The PDK used here is IHP SG13G2 with a modified .lib file: the timing, capacitance and power values were changed, while the .lef, .gds and wire RC files are unchanged. All results below are for the modified .lib, and differ from what the original PDK gives.

`src/rtl/ir_key_decoder.sv`:
```
// Turns the level-held 32-bit NEC word into debounced single-cycle key events,
// and keeps the snake heading (with reversal rejection) and the difficulty level.
module ir_key_decoder #(
  parameter int unsigned STABLE_CYCLES = 1024
) (
  input  logic        CLOCK_50,
  input  logic        reset,
  input  logic [31:0] word,
  input  logic        game_enable,
  output logic        key_valid,
  output logic [3:0]  key_code,
  output logic [1:0]  dir,
  output logic [2:0]  difficulty
);

  localparam int unsigned CNT_W = $clog2(STABLE_CYCLES + 1);
  localparam logic [CNT_W-1:0] CNT_LAST = CNT_W'(STABLE_CYCLES - 1);

  localparam logic [3:0] KEY_NONE  = 4'd0;
  localparam logic [3:0] KEY_UP    = 4'd1;
  localparam logic [3:0] KEY_DOWN  = 4'd2;
  localparam logic [3:0] KEY_LEFT  = 4'd3;
  localparam logic [3:0] KEY_RIGHT = 4'd4;
  localparam logic [3:0] KEY_ENTER = 4'd5;
  localparam logic [3:0] KEY_MENU  = 4'd6;
  localparam logic [3:0] KEY_ONE   = 4'd7;
  localparam logic [3:0] KEY_TWO   = 4'd8;
  localparam logic [3:0] KEY_THREE = 4'd9;
  localparam logic [3:0] KEY_FOUR  = 4'd10;
  localparam logic [3:0] KEY_FIVE  = 4'd11;
  localparam logic [3:0] KEY_SIX   = 4'd12;
  localparam logic [3:0] KEY_OTHER = 4'd15;

  localparam logic [1:0] HEAD_UP    = 2'd0;
  localparam logic [1:0] HEAD_RIGHT = 2'd1;
  localparam logic [1:0] HEAD_DOWN  = 2'd2;
  localparam logic [1:0] HEAD_LEFT  = 2'd3;

  localparam logic [2:0] DIFF_RESET = 3'd4;

  typedef enum logic [1:0] {
    ST_IDLE,
    ST_SETTLE,
    ST_EMIT
  } state_e;

  state_e           state_q, state_d;
  logic [31:0]      meta_q, meta_d;
  logic [31:0]      sync_q, sync_d;
  logic [31:0]      last_word_q, last_word_d;
  logic [31:0]      cand_q, cand_d;
  logic [CNT_W-1:0] cnt_q, cnt_d;
  logic             key_valid_q, key_valid_d;
  logic [3:0]       key_code_q, key_code_d;
  logic [1:0]       dir_q, dir_d;
  logic [2:0]       difficulty_q, difficulty_d;

  logic [3:0]       cand_key;
  logic [1:0]       cand_head;

  // NEC word to key enumeration; ONE is recognised by its low half only.
  function automatic logic [3:0] decode_word(input logic [31:0] w);
    logic [3:0] k;
    case (w)
      32'h20DF6A95: k = KEY_UP;
      32'h20DFEA15: k = KEY_DOWN;
      32'h20DF1AE5: k = KEY_LEFT;
      32'h20DF9A65: k = KEY_RIGHT;
      32'h20DF5AA5: k = KEY_ENTER;
      32'h20DFC23D: k = KEY_MENU;
      32'h20DF48B7: k = KEY_TWO;
      32'h20DFC837: k = KEY_THREE;
      32'h20DF28D7: k = KEY_FOUR;
      32'h20DFA857: k = KEY_FIVE;
      32'h20DF6897: k = KEY_SIX;
      default: begin
        if (w[15:0] == 16'h8877) begin
          k = KEY_ONE;
        end else if (w != 32'h0) begin
          k = KEY_OTHER;
        end else begin
          k = KEY_NONE;
        end
      end
    endcase
    return k;
  endfunction

  function automatic logic [1:0] key_heading(input logic [3:0] k);
    logic [1:0] h;
    case (k)
      KEY_UP:    h = HEAD_UP;
      KEY_RIGHT: h = HEAD_RIGHT;
      KEY_DOWN:  h = HEAD_DOWN;
      KEY_LEFT:  h = HEAD_LEFT;
      default:   h = HEAD_RIGHT;
    endcase
    return h;
  endfunction

  assign cand_key  = decode_word(cand_q);
  assign cand_head = key_heading(cand_key);

  // Next-state and registered-output logic.
  always_comb begin
    state_d      = state_q;
    meta_d       = word;
    sync_d       = meta_q;
    last_word_d  = last_word_q;
    cand_d       = cand_q;
    cnt_d        = cnt_q;
    key_valid_d  = 1'b0;
    key_code_d   = key_code_q;
    dir_d        = dir_q;
    difficulty_d = difficulty_q;

    case (state_q)
      ST_IDLE: begin
        if ((sync_q != last_word_q) && (sync_q != 32'h0)) begin
          cand_d  = sync_q;
          cnt_d   = '0;
          state_d = ST_SETTLE;
        end
      end

      ST_SETTLE: begin
        if (sync_q == last_word_q) begin
          state_d = ST_IDLE;
        end else if (sync_q != cand_q) begin
          cand_d = sync_q;
          cnt_d  = '0;
        end else if (cnt_q == CNT_LAST) begin
          // A zero word that settled is dropped silently.
          if (cand_q == 32'h0) begin
            state_d = ST_IDLE;
          end else begin
            state_d     = ST_EMIT;
            key_valid_d = 1'b1;
            key_code_d  = cand_key;
            if (game_enable) begin
              if ((cand_key >= KEY_UP) && (cand_key <= KEY_RIGHT) &&
                  (cand_head != (dir_q ^ 2'd2))) begin
                dir_d = cand_head;
              end
            end else if ((cand_key >= KEY_ONE) && (cand_key <= KEY_SIX)) begin
              difficulty_d = 3'(cand_key - KEY_MENU);
            end
          end
        end else begin
          cnt_d = CNT_W'(cnt_q + 1'b1);
        end
      end

      ST_EMIT: begin
        last_word_d = cand_q;
        state_d     = ST_IDLE;
      end

      default: begin
        state_d = ST_IDLE;
      end
    endcase

    // Outside the game the snake always faces right.
    if (!game_enable) begin
      dir_d = HEAD_RIGHT;
    end
  end

  always_ff @(posedge CLOCK_50) begin
    if (reset) begin
      state_q      <= ST_IDLE;
      meta_q       <= '0;
      sync_q       <= '0;
      last_word_q  <= '0;
      cand_q       <= '0;
      cnt_q        <= '0;
      key_valid_q  <= 1'b0;
      key_code_q   <= KEY_NONE;
      dir_q        <= HEAD_RIGHT;
      difficulty_q <= DIFF_RESET;
    end else begin
      state_q      <= state_d;
      meta_q       <= meta_d;
      sync_q       <= sync_d;
      last_word_q  <= last_word_d;
      cand_q       <= cand_d;
      cnt_q        <= cnt_d;
      key_valid_q  <= key_valid_d;
      key_code_q   <= key_code_d;
      dir_q        <= dir_d;
      difficulty_q <= difficulty_d;
    end
  end

  assign key_valid  = key_valid_q;
  assign key_code   = key_code_q;
  assign dir        = dir_q;
  assign difficulty = difficulty_q;

endmodule

```
`config.mk`:
```
export PLATFORM = ihp-sg13g2
export DESIGN_NAME = ir_key_decoder
export DESIGN_NICKNAME = d
export VERILOG_FILES = /design/src/rtl/ir_key_decoder.sv
export SDC_FILE = /design/constraint.sdc
export NUM_CORES = 1
export LEC_CHECK = 0
export BUFFER_PORTS_ARGS = -buffer_cell sg13g2_buf_2
export CAP_MARGIN = 15
export CORE_MARGIN = 17
export CORE_UTILIZATION = 35
export CTS_CLUSTER_SIZE = 6
export DETAILED_ROUTE_END_ITERATION = 8
export LIB_FILES = /design/modified/sg13g2_stdcell_typ_1p20V_25C.lib
export PLACE_DENSITY_LB_ADDON = 0.15
export SYNTH_ARGS = -nofsm -noshare
export SYNTH_HDL_FRONTEND = slang
export SYNTH_SLANG_ARGS = --single-unit
```
`constraint.sdc`:
```
create_clock -name CLOCK_50 -period 4 [get_ports CLOCK_50]
set_input_delay 0.8 -clock CLOCK_50 [delete_from_list [all_inputs] [get_ports CLOCK_50]]
set_output_delay 0.8 -clock CLOCK_50 [all_outputs]
set_load 0.005 [all_outputs]
```
`ihp-sg13g2_excerpts/config.mk`:
```
# Excerpt of ihp-sg13g2/config.mk
# The design's config.mk overrides what is set with ?=.
export DONT_USE_CELLS += \
sg13g2_lgcp_1 \
sg13g2_sighold \
sg13g2_slgcp_1 \
sg13g2_dfrbp_2
export IO_PLACER_V ?= Metal2
export IO_PLACER_H ?= Metal3
export CORE_MARGIN ?= 17.5
export PLACE_DENSITY ?= 0.65
export MIN_ROUTING_LAYER    ?= Metal2
export MAX_ROUTING_LAYER    ?= Metal5
```
`ihp-sg13g2_excerpts/tech.lef`:
```
# Excerpt of ihp-sg13g2/lef/sg13g2_tech.lef
LAYER Metal2
  TYPE ROUTING ;
  DIRECTION VERTICAL ;
  PITCH 0.48 ;
  WIDTH 0.20 ;
END Metal2
LAYER Metal3
  TYPE ROUTING ;
  DIRECTION HORIZONTAL ;
  PITCH 0.42 ;
  WIDTH 0.20 ;
END Metal3
LAYER Metal4
  TYPE ROUTING ;
  DIRECTION VERTICAL ;
  PITCH 0.48 ;
  WIDTH 0.20 ;
END Metal4
LAYER Metal5
  TYPE ROUTING ;
  DIRECTION HORIZONTAL ;
  PITCH 0.42 ;
  WIDTH 0.20 ;
END Metal5
# Excerpt of ihp-sg13g2/lef/sg13g2_stdcell.lef
SITE CoreSite
  CLASS CORE ;
  SIZE 0.48 BY 3.78 ;
END CoreSite
```
`ihp-sg13g2_excerpts/setRC.tcl`:
```
# Excerpt of ihp-sg13g2/setRC.tcl
# kohm/um and pF/um, for estimates until the routed wires are extracted.
set_layer_rc -layer Metal2 -resistance 2.53519E-03 -capacitance 1.69121E-04
set_layer_rc -layer Metal3 -resistance 1.54329E-03 -capacitance 1.82832E-04
set_layer_rc -layer Metal4 -resistance 6.31424E-04 -capacitance 1.66454E-04
set_layer_rc -layer Metal5 -resistance 6.84051E-04 -capacitance 8.57431E-05
set_wire_rc -signal -resistance 2.07259E-03 -capacitance 1.73072E-04
set_wire_rc -clock -resistance 2.48603E-03 -capacitance 1.44812E-04
```
`ihp-sg13g2_excerpts/modified/cells.lib`:
```
/* modified .lib (not the original values) */
/* Excerpt of the modified library that the flow read. Cells: for some kinds of gate, the type with
   the most instances after synthesis. Some cells of the worst setup path after layout are included.
   Some of that path's arcs have their delay table, with only the index points near the path's slews
   and loads. Where several tables fit an arc's edges, the slowest sets its delay; tables that set
   no delay on this path are left out. The other tables are samples, cut to their first index
   points. Other cells, attributes and tables are omitted. */
/* /design/modified/sg13g2_stdcell_typ_1p20V_25C.lib (modified) */
library (sg13g2_stdcell_typ_1p20V_25C) {
  delay_model : table_lookup;
  capacitive_load_unit (1,pf);
  leakage_power_unit : "1pW";
  time_unit : "1ns";
  voltage_unit : "1V";
  nom_voltage : 1.2;
  power_lut_template (POWER_7x7ds1) {
    variable_1 : input_transition_time;
    variable_2 : total_output_net_capacitance;
  }
  lu_table_template (TIMING_DELAY_7x7ds1) {
    variable_1 : input_net_transition;
    variable_2 : total_output_net_capacitance;
  }
  power_lut_template (passive_POWER_7x1ds1) {
    variable_1 : input_transition_time;
  }
  cell (sg13g2_a21oi_1) {
    area : 9.072;
    cell_leakage_power : 151.11;
    pin (Y) {
      direction : "output";
      function : "!((A1*A2)+B1)";
    }
    pin (A1) {
      direction : "input";
      capacitance : 0.00217002;
    }
    pin (A2) {
      direction : "input";
      capacitance : 0.00219563;
    }
    pin (B1) {
      direction : "input";
      capacitance : 0.00207237;
    }
  }
  cell (sg13g2_a221oi_1) {
    area : 14.5152;
    pin (Y) {
      direction : "output";
      function : "!((A1*A2)+(B1*B2)+C1)";
      timing () {
        related_pin : "A2";
        timing_sense : negative_unate;
        timing_type : combinational;
        when : "(A1 * !B1 * !B2 * !C1)";
        cell_fall (TIMING_DELAY_7x7ds1) {
          index_1 ("0.174, 0.3294");
          index_2 ("0.039, 0.0648");
          values ( \
            "0.308471, 0.421793", \
            "0.374597, 0.493874" \
          );
        }
      }
    }
    pin (A1) {
      direction : "input";
      capacitance : 0.00213592;
    }
    pin (A2) {
      direction : "input";
      capacitance : 0.00216178;
    }
    pin (B1) {
      direction : "input";
      capacitance : 0.00210566;
    }
    pin (B2) {
      direction : "input";
      capacitance : 0.00217482;
    }
    pin (C1) {
      direction : "input";
      capacitance : 0.00205625;
    }
  }
  cell (sg13g2_and2_1) {
    area : 9.072;
    cell_leakage_power : 185.774;
    pin (X) {
      direction : "output";
      function : "(A*B)";
      timing () {
        related_pin : "B";
        timing_sense : positive_unate;
        timing_type : combinational;
        cell_fall (TIMING_DELAY_7x7ds1) {
          index_1 ("0.0186, 0.0966, 0.174");
          index_2 ("0.001, 0.0234");
          values ( \
            "0.0749627, 0.143917", \
            "0.118786, 0.189121", \
            "0.147452, 0.21943" \
          );
        }
      }
    }
    pin (A) {
      direction : "input";
      capacitance : 0.00256799;
    }
    pin (B) {
      direction : "input";
      capacitance : 0.00256148;
    }
  }
  cell (sg13g2_buf_1) {
    area : 7.2576;
    cell_leakage_power : 236.078;
    pin (X) {
      direction : "output";
      function : "A";
      timing () {
        related_pin : "A";
        timing_sense : positive_unate;
        timing_type : combinational;
        cell_rise (TIMING_DELAY_7x7ds1) {
          index_1 ("0.0966, 0.174, 0.3294, 0.6408, 1.263");
          index_2 ("0.039, 0.0648");
          values ( \
            "0.266167, 0.365272", \
            "0.295793, 0.395065", \
            "0.339737, 0.43856", \
            "0.403121, 0.501819", \
            "0.49432, 0.59223" \
          );
        }
      }
    }
    pin (A) {
      direction : "input";
      capacitance : 0.00233129;
    }
  }
  cell (sg13g2_dfrbpq_1) {
    area : 48.9888;
    cell_leakage_power : 954.665;
    pin (Q) {
      direction : "output";
      function : "IQ";
      timing () {
        related_pin : "CLK";
        timing_sense : non_unate;
        timing_type : rising_edge;
        cell_rise (TIMING_DELAY_7x7ds1) {
          index_1 ("0.0186, 0.0966, 0.174");
          index_2 ("0.001, 0.0234, 0.039");
          values ( \
            "0.207895, 0.294669, 0.35228", \
            "0.257864, 0.345404, 0.403168", \
            "0.292004, 0.379383, 0.437132" \
          );
        }
      }
    }
    pin (CLK) {
      direction : "input";
      capacitance : 0.00276968;
      internal_power () {
        rise_power (passive_POWER_7x1ds1) {
          index_1 ("0.0186, 0.0966, 0.174");
          values ( \
            "0.00762229, 0.00735574, 0.00737396" \
          );
        }
      }
    }
    pin (D) {
      direction : "input";
      capacitance : 0.00141962;
    }
    pin (RESET_B) {
      direction : "input";
      capacitance : 0.00508666;
    }
    ff (IQ,IQN) {
      clear : "RESET_B'";
      clocked_on : "CLK";
      next_state : "D";
    }
  }
  cell (sg13g2_inv_1) {
    area : 5.4432;
    cell_leakage_power : 92.6147;
    pin (Y) {
      direction : "output";
      function : "!(A)";
      timing () {
        related_pin : "A";
        timing_sense : negative_unate;
        timing_type : combinational;
        cell_rise (TIMING_DELAY_7x7ds1) {
          index_1 ("0.0186, 0.0966");
          index_2 ("0.001, 0.0234, 0.039");
          values ( \
            "0.0226212, 0.0933866, 0.140951", \
            "0.0438167, 0.140117, 0.189576" \
          );
        }
      }
    }
    pin (A) {
      direction : "input";
      capacitance : 0.00246601;
    }
  }
  cell (sg13g2_mux2_1) {
    area : 18.144;
    cell_leakage_power : 317.777;
    pin (X) {
      direction : "output";
      function : "(!S*A0)+(S*A1)";
      timing () {
        related_pin : "S";
        timing_sense : negative_unate;
        timing_type : combinational;
        when : "(A0 * !A1)";
        cell_fall (TIMING_DELAY_7x7ds1) {
          index_1 ("0.0966, 0.174, 0.3294");
          index_2 ("0.001, 0.0234");
          values ( \
            "0.21843, 0.302256", \
            "0.245448, 0.329124", \
            "0.284203, 0.367999" \
          );
        }
      }
    }
    pin (A0) {
      direction : "input";
      capacitance : 0.00286397;
    }
    pin (A1) {
      direction : "input";
      capacitance : 0.00297115;
    }
    pin (S) {
      direction : "input";
      capacitance : 0.00520182;
    }
  }
  cell (sg13g2_nand2_1) {
    area : 7.2576;
    cell_leakage_power : 112.119;
    pin (Y) {
      direction : "output";
      function : "!(A*B)";
    }
    pin (A) {
      direction : "input";
      capacitance : 0.0031168;
    }
    pin (B) {
      direction : "input";
      capacitance : 0.00321637;
    }
  }
  cell (sg13g2_nand2_2) {
    area : 10.8864;
    pin (Y) {
      direction : "output";
      function : "!(A*B)";
      timing () {
        related_pin : "B";
        timing_sense : negative_unate;
        timing_type : combinational;
        cell_rise (TIMING_DELAY_7x7ds1) {
          index_1 ("0.174, 0.3294");
          index_2 ("0.001, 0.0468, 0.078");
          values ( \
            "0.0544675, 0.149561, 0.193673", \
            "0.0691175, 0.197856, 0.252902" \
          );
        }
      }
    }
    pin (A) {
      direction : "input";
      capacitance : 0.00603895;
    }
    pin (B) {
      direction : "input";
      capacitance : 0.00617018;
    }
  }
  cell (sg13g2_nor2b_1) {
    area : 9.072;
    cell_leakage_power : 254.003;
    pin (Y) {
      direction : "output";
      function : "!(A+!B_N)";
      internal_power () {
        related_pin : "B_N";
        rise_power (POWER_7x7ds1) {
          index_1 ("0.0186, 0.0966, 0.174");
          index_2 ("0.001, 0.0234, 0.039");
          values ( \
            "0.00323072, 0.00335457, 0.00334572", \
            "0.00315695, 0.00331547, 0.00338484", \
            "0.00313226, 0.00327786, 0.00328291" \
          );
        }
      }
    }
    pin (A) {
      direction : "input";
      capacitance : 0.00216338;
    }
    pin (B_N) {
      direction : "input";
      capacitance : 0.00167679;
    }
  }
  cell (sg13g2_nor4_1) {
    area : 10.8864;
    pin (Y) {
      direction : "output";
      function : "!(A+B+C+D)";
      timing () {
        related_pin : "C";
        timing_sense : negative_unate;
        timing_type : combinational;
        cell_rise (TIMING_DELAY_7x7ds1) {
          index_1 ("0.0966, 0.174");
          index_2 ("0.001, 0.0234");
          values ( \
            "0.0887432, 0.284983", \
            "0.101139, 0.302854" \
          );
        }
      }
    }
    pin (A) {
      direction : "input";
      capacitance : 0.00221019;
    }
    pin (B) {
      direction : "input";
      capacitance : 0.00222222;
    }
    pin (C) {
      direction : "input";
      capacitance : 0.00219952;
    }
    pin (D) {
      direction : "input";
      capacitance : 0.00209612;
    }
  }
  cell (sg13g2_o21ai_1) {
    area : 9.072;
    cell_leakage_power : 287.473;
    pin (Y) {
      direction : "output";
      function : "!((A1+A2)*B1)";
      timing () {
        related_pin : "A1";
        timing_sense : negative_unate;
        timing_type : combinational;
        cell_rise (TIMING_DELAY_7x7ds1) {
          index_1 ("0.0186, 0.0966");
          index_2 ("0.001, 0.0234");
          values ( \
            "0.062831, 0.210209", \
            "0.0896274, 0.24067" \
          );
        }
      }
    }
    pin (A1) {
      direction : "input";
      capacitance : 0.00337155;
    }
    pin (A2) {
      direction : "input";
      capacitance : 0.0033406;
    }
    pin (B1) {
      direction : "input";
      capacitance : 0.00320963;
    }
  }
  cell (sg13g2_or3_1) {
    area : 12.7008;
    cell_leakage_power : 240.188;
    pin (X) {
      direction : "output";
      function : "(A+B+C)";
      timing () {
        related_pin : "A";
        timing_sense : positive_unate;
        timing_type : combinational;
        cell_rise (TIMING_DELAY_7x7ds1) {
          index_1 ("0.0186, 0.0966");
          index_2 ("0.001, 0.0234, 0.039");
          values ( \
            "0.0742399, 0.152027, 0.202293", \
            "0.121258, 0.199499, 0.249719" \
          );
        }
      }
    }
    pin (A) {
      direction : "input";
      capacitance : 0.00243858;
    }
    pin (B) {
      direction : "input";
      capacitance : 0.00237597;
    }
    pin (C) {
      direction : "input";
      capacitance : 0.0022589;
    }
  }
  cell (sg13g2_tiehi) {
    area : 7.2576;
    cell_leakage_power : 131.81;
    pin (L_HI) {
      direction : "output";
      function : "1";
    }
  }
  cell (sg13g2_xnor2_1) {
    area : 14.5152;
    cell_leakage_power : 385.639;
    pin (Y) {
      direction : "output";
      function : "!(A^B)";
      timing () {
        related_pin : "A";
        timing_sense : non_unate;
        timing_type : combinational;
        cell_rise (TIMING_DELAY_7x7ds1) {
          index_1 ("0.0966, 0.174, 0.3294");
          index_2 ("0.001, 0.0234");
          values ( \
            "0.112255, 0.299459", \
            "0.135695, 0.337523", \
            "0.166976, 0.404851" \
          );
        }
      }
      internal_power () {
        related_pin : "B";
        rise_power (POWER_7x7ds1) {
          index_1 ("0.0186, 0.0966, 0.174");
          index_2 ("0.001, 0.0234, 0.039");
          values ( \
            "0.00532962, 0.00530747, 0.00518656", \
            "0.0051037, 0.00520933, 0.00518366", \
            "0.00510744, 0.00521867, 0.00518183" \
          );
        }
      }
    }
    pin (A) {
      direction : "input";
      capacitance : 0.00477852;
    }
    pin (B) {
      direction : "input";
      capacitance : 0.00432506;
    }
  }
}
```
Results with the modified .lib:
The excerpt's cells in the synthesized netlist
{"cell": "dfrbpq_1", "count": 151, "total_area_um2": 7397.3}
{"cell": "nand2_1", "count": 84, "total_area_um2": 609.6}
{"cell": "nor2b_1", "count": 80, "total_area_um2": 725.8}
{"cell": "xnor2_1", "count": 64, "total_area_um2": 929.0}
{"cell": "a21oi_1", "count": 52, "total_area_um2": 471.7}
{"cell": "and2_1", "count": 39, "total_area_um2": 353.8}
{"cell": "mux2_1", "count": 33, "total_area_um2": 598.8}
{"cell": "buf_1", "count": 27, "total_area_um2": 196.0}
{"cell": "nor4_1", "count": 22, "total_area_um2": 239.5}
{"cell": "o21ai_1", "count": 21, "total_area_um2": 190.5}
{"cell": "or3_1", "count": 8, "total_area_um2": 101.6}
{"cell": "inv_1", "count": 6, "total_area_um2": 32.7}
{"cell": "a221oi_1", "count": 5, "total_area_um2": 72.6}
{"cell": "nand2_2", "count": 2, "total_area_um2": 21.8}
{"cell": "tiehi", "count": 1, "total_area_um2": 7.3}
{"cell": "types not in the excerpt (21)", "count": 138, "total_area_um2": 1616.5}
{"cell": "all cells", "count": 733, "total_area_um2": 13564.3}

Cell delays on the worst setup path of the routed design
Loads are pin plus wire capacitance. Wire resistance can move a delay away from a plain table lookup.
{"block": "layout_launch", "path_type": "register to register", "launch_clk_at_ns": 0.5590}
{"cell": "dfrbpq_1", "pins": "CLK->Q", "edges": "rise->rise", "wire_delay_in_ns": 0.0000, "input_slew_ns": 0.0355, "fanout": 4, "load_pF": 0.0285, "cell_delay_ns": 0.3240, "t_out_ns": 0.8830}
{"cell": "xnor2_1", "pins": "A->Y", "edges": "rise->rise", "wire_delay_in_ns": 0.0005, "input_slew_ns": 0.1611, "fanout": 1, "load_pF": 0.0202, "cell_delay_ns": 0.3028, "t_out_ns": 1.1862}
{"cell": "nand4_1", "pins": "C->Y", "edges": "rise->fall", "wire_delay_in_ns": 0.0006, "input_slew_ns": 0.2715, "fanout": 1, "load_pF": 0.0098, "cell_delay_ns": 0.1949, "t_out_ns": 1.3817}
{"cell": "nor4_1", "pins": "C->Y", "edges": "fall->rise", "wire_delay_in_ns": 0.0001, "input_slew_ns": 0.1395, "fanout": 2, "load_pF": 0.0143, "cell_delay_ns": 0.2138, "t_out_ns": 1.5956}
{"cell": "a221oi_1", "pins": "A2->Y", "edges": "rise->fall", "wire_delay_in_ns": 0.0003, "input_slew_ns": 0.2129, "fanout": 7, "load_pF": 0.0438, "cell_delay_ns": 0.3459, "t_out_ns": 1.9418}
{"cell": "nand2_2", "pins": "B->Y", "edges": "fall->rise", "wire_delay_in_ns": 0.0010, "input_slew_ns": 0.3077, "fanout": 5, "load_pF": 0.0249, "cell_delay_ns": 0.1316, "t_out_ns": 2.0745}
{"cell": "buf_1", "pins": "A->X", "edges": "rise->rise", "wire_delay_in_ns": 0.0001, "input_slew_ns": 0.1012, "fanout": 7, "load_pF": 0.0585, "cell_delay_ns": 0.3415, "t_out_ns": 2.4161}
{"cell": "buf_1", "pins": "A->X", "edges": "rise->rise", "wire_delay_in_ns": 0.0020, "input_slew_ns": 0.3348, "fanout": 8, "load_pF": 0.0531, "cell_delay_ns": 0.3944, "t_out_ns": 2.8126}
{"cell": "mux2_1", "pins": "S->X", "edges": "rise->fall", "wire_delay_in_ns": 0.0009, "input_slew_ns": 0.3057, "fanout": 1, "load_pF": 0.0041, "cell_delay_ns": 0.2898, "t_out_ns": 3.1033}
{"cell": "and2_1", "pins": "B->X", "edges": "fall->fall", "wire_delay_in_ns": 0.0000, "input_slew_ns": 0.0546, "fanout": 1, "load_pF": 0.0041, "cell_delay_ns": 0.1048, "t_out_ns": 3.2082}
{"block": "layout_path_end", "arrival_time_ns": 3.2082, "t_required_ns": 4.3843, "slack_ns": 1.1760}

Results with the modified .lib:
==> metrics.cfg <==
[layout]
drive_above_1_share_pct=11.2
syn2layout_area_growth_pct=20.5
finalNetCount=1005
n_fill_cell=2276
antenna_cells=0

[global_route]
grt_pass1_vias=5691
grt_pass1_wl_mm=38.8
track_usage_pct=6.35
grt_max_degree=17
grt_antenna_before_repair=0
gr-total-overflow=0

[route]
wl_per_cell_um=25.6
wirelength_mm=25.0
vias=5398
wirelength_metal2_mm=12.9
drtIter0Drc=279
dr.pass1.iters=4
viasPerCell=5.53
metal3_length_mm=11.4
antenna_left=0
route.detailed.drc=0
wl_metal4_um=683

[power]
p_clk_share_pct=48.7
power_frac_seq_pct=47.2
power_density_nw_per_um2=189
switching_share_pct=20.0
comb_power_share_pct=4.1
p_total_uw=3080
power.leakage_uw=3.17
p_int_uw=2460
peakVddDrop_v=0.00271
switchingPower_uw=618

[logic_synthesis]
ys.flop_type=dfrbpq_1
ys_ff_latch=151
muxShareOfSynthArea_pct=4.41
synth-xor-area-share_pct=7.17
netlist_instances=733
syn_avg_cell_area_um2=18.5
ys_types=36
synth_top_area_cell=dfrbpq_1
synth_comb_area_leader=simple AND/OR/NAND/NOR gates
yosysWarnings=1
ys_seq_area_share_pct=54.5
synth-simple-area-share_pct=23.5
synth_area_leaders=dfrbpq_1, xnor2_1, nor2b_1
synth_area_um2=13600
synth_top_area_share_pct=54.5
yosys.cell_count.top_type=dfrbpq_1
synth_compound_area_share_pct=5.95
synth_common_cells=dfrbpq_1, nand2_1, nor2b_1, xnor2_1, a21oi_1

[clock_network]
clk_latency_ps=570
cts_htree_levels=5
root_buffer=buf_8
cts_buffer_depth=3
cts_hold_buf=0
clkTransAtPathRegs_ps=40
ctsResizeCount=0
cts_tree=done
cts_made_buffers=49
cts_setup_buffers=0
cts.sinks=151

[worst_setup_path]
critical-path-slowest-cell=buf_1
r2r-start=sync_q[28]
worstPathMaxFanout=8
end_kind=register
cp-start-kind=register
slowest_delay_ps=390
cp-startpoint=sync_q[28]
crit_type=reg2reg
cp.required_ps=4380
arrival_ps=3210
path_common_cell=buf_1
path_delay_family=buffers and inverters
path_cells=xnor2_1, nand4_1, nor4_1, a221oi_1, nand2_2, buf_1, buf_1, mux2_1, and2_1
path_buf_inv=2

[run_status]
status=complete, but fails checks
violations=fanout limit

[die]
taps=0
dieArea_um2=53300
ios=45
start_util_pct=35.8
die_y_um=231
coreArea_um2=37800
rows=51
chipWidth_um=231

[min_path]
hp-class=reg2reg
hp-start=meta_q[19]

[sta]
hold_viol=0
worstMarginPinSlew_ps=648
skew_ps=33.6
fin_hold_ws_ps=296
slew_violations=0
rsz0062_at_grt=no
setup_tns_ps=0
setup-violations-final=0
max_freq_ghz=0.354
finalCritPeriodShare_pct=70.6
slew_headroom_pct=74.2
fin_crit_ps=2820
drv_fanout=1

[place]
dp_hpwl_mm=19.3
gp_routability_congestion=0.471
port_buffers=44

[job]
drv_cap=0

-- power groups by stage --
stage / sequential [uW] / combinational, uW / clock (uW)
after detailed placement: 1470 / 123 / 0
after global routing: 1460 / 142 / 1620
final: 1460 / 125 / 1500
after global placement: 1470 / 124 / 0
after CTS: 1460 / 124 / 1530
after floorplan: 1460 / 94.8 / 0
-- cell families after synthesis --
| kind of cell | Yosys count |
|---|---|
| and+or+nand+nor | 345 |
| DFF | 151 |
| AOI/OAI and AO/OA | 84 |
| xor gates and xnor gates | 67 |
| buffers and inverters | 52 |
| muxes | 33 |
| other | 1 |
-- worst paths after layout --
kind | to | slack [ps] | cells after the start
hold / removal | sync_q[19] | 300 | 1
setup reg to reg | cand_q[7] | 1180 | 9
hold reg to reg | sync_q[19] | 300 | 1
setup / recovery | cand_q[7] | 1180 | 9
-- metal layers --
layer   vias to the layer above  track usage (%)  share of wire, %
Metal5                        -                0              0.16
Metal4                        3            0.244               2.7
Metal3                       92             10.5                46
Metal2                     2348             15.2                51
Metal1                     2955                -                 -
-- area by class of cell --
cell class	count	area [um2]	share of cell area (%)
Inverter	6	32.7	0.200
Multi-Input combinational cell	529	5560	34.0
Sequential cell	151	7400	45.2
Tie cell	151	1100	6.70
Timing Repair Buffer	82	675	4.13
Clock buffer	58	1590	9.70
-- per-stage QoR --
step                      instances  worst slack (ps)  instance area [um2]  util (%)
after floorplan                 883              2250                14700         -
after global placement          919              1210                14800      39.0
after detailed placement        919              1180                14800      39.0
after CTS                       977              1160                16300      43.2
after global routing            977               886                16300      43.2
final                           977              1180                16300      43.2
-- flip-flops by register name (all words and copies together) (netlist names) --
register	count
meta_q	32
last_word_q	32
dir	2
cand_q	32
key_valid	1
key_code	4
difficulty	3
sync_q	32
state_q	2
cnt_q	11
-- cell usage in the layout, fill, tap and decap left out, types with 33 or more instances in the layout --
| cell type | Yosys | final |
|---|---|---|
| dfrbpq_1 | 151 | 151 |
| tiehi | 1 | 151 |
| nand2_1 | 84 | 84 |
| nor2b_1 | 80 | 80 |
| xnor2_1 | 64 | 64 |
| buf_2 | 3 | 53 |
| a21oi_1 | 52 | 52 |
| and2_1 | 39 | 39 |
| buf_1 | 27 | 38 |
| mux2_1 | 33 | 33 |
| buf_8 | 12 | 33 |
Note: power is estimated with default switching activity, not from simulation.
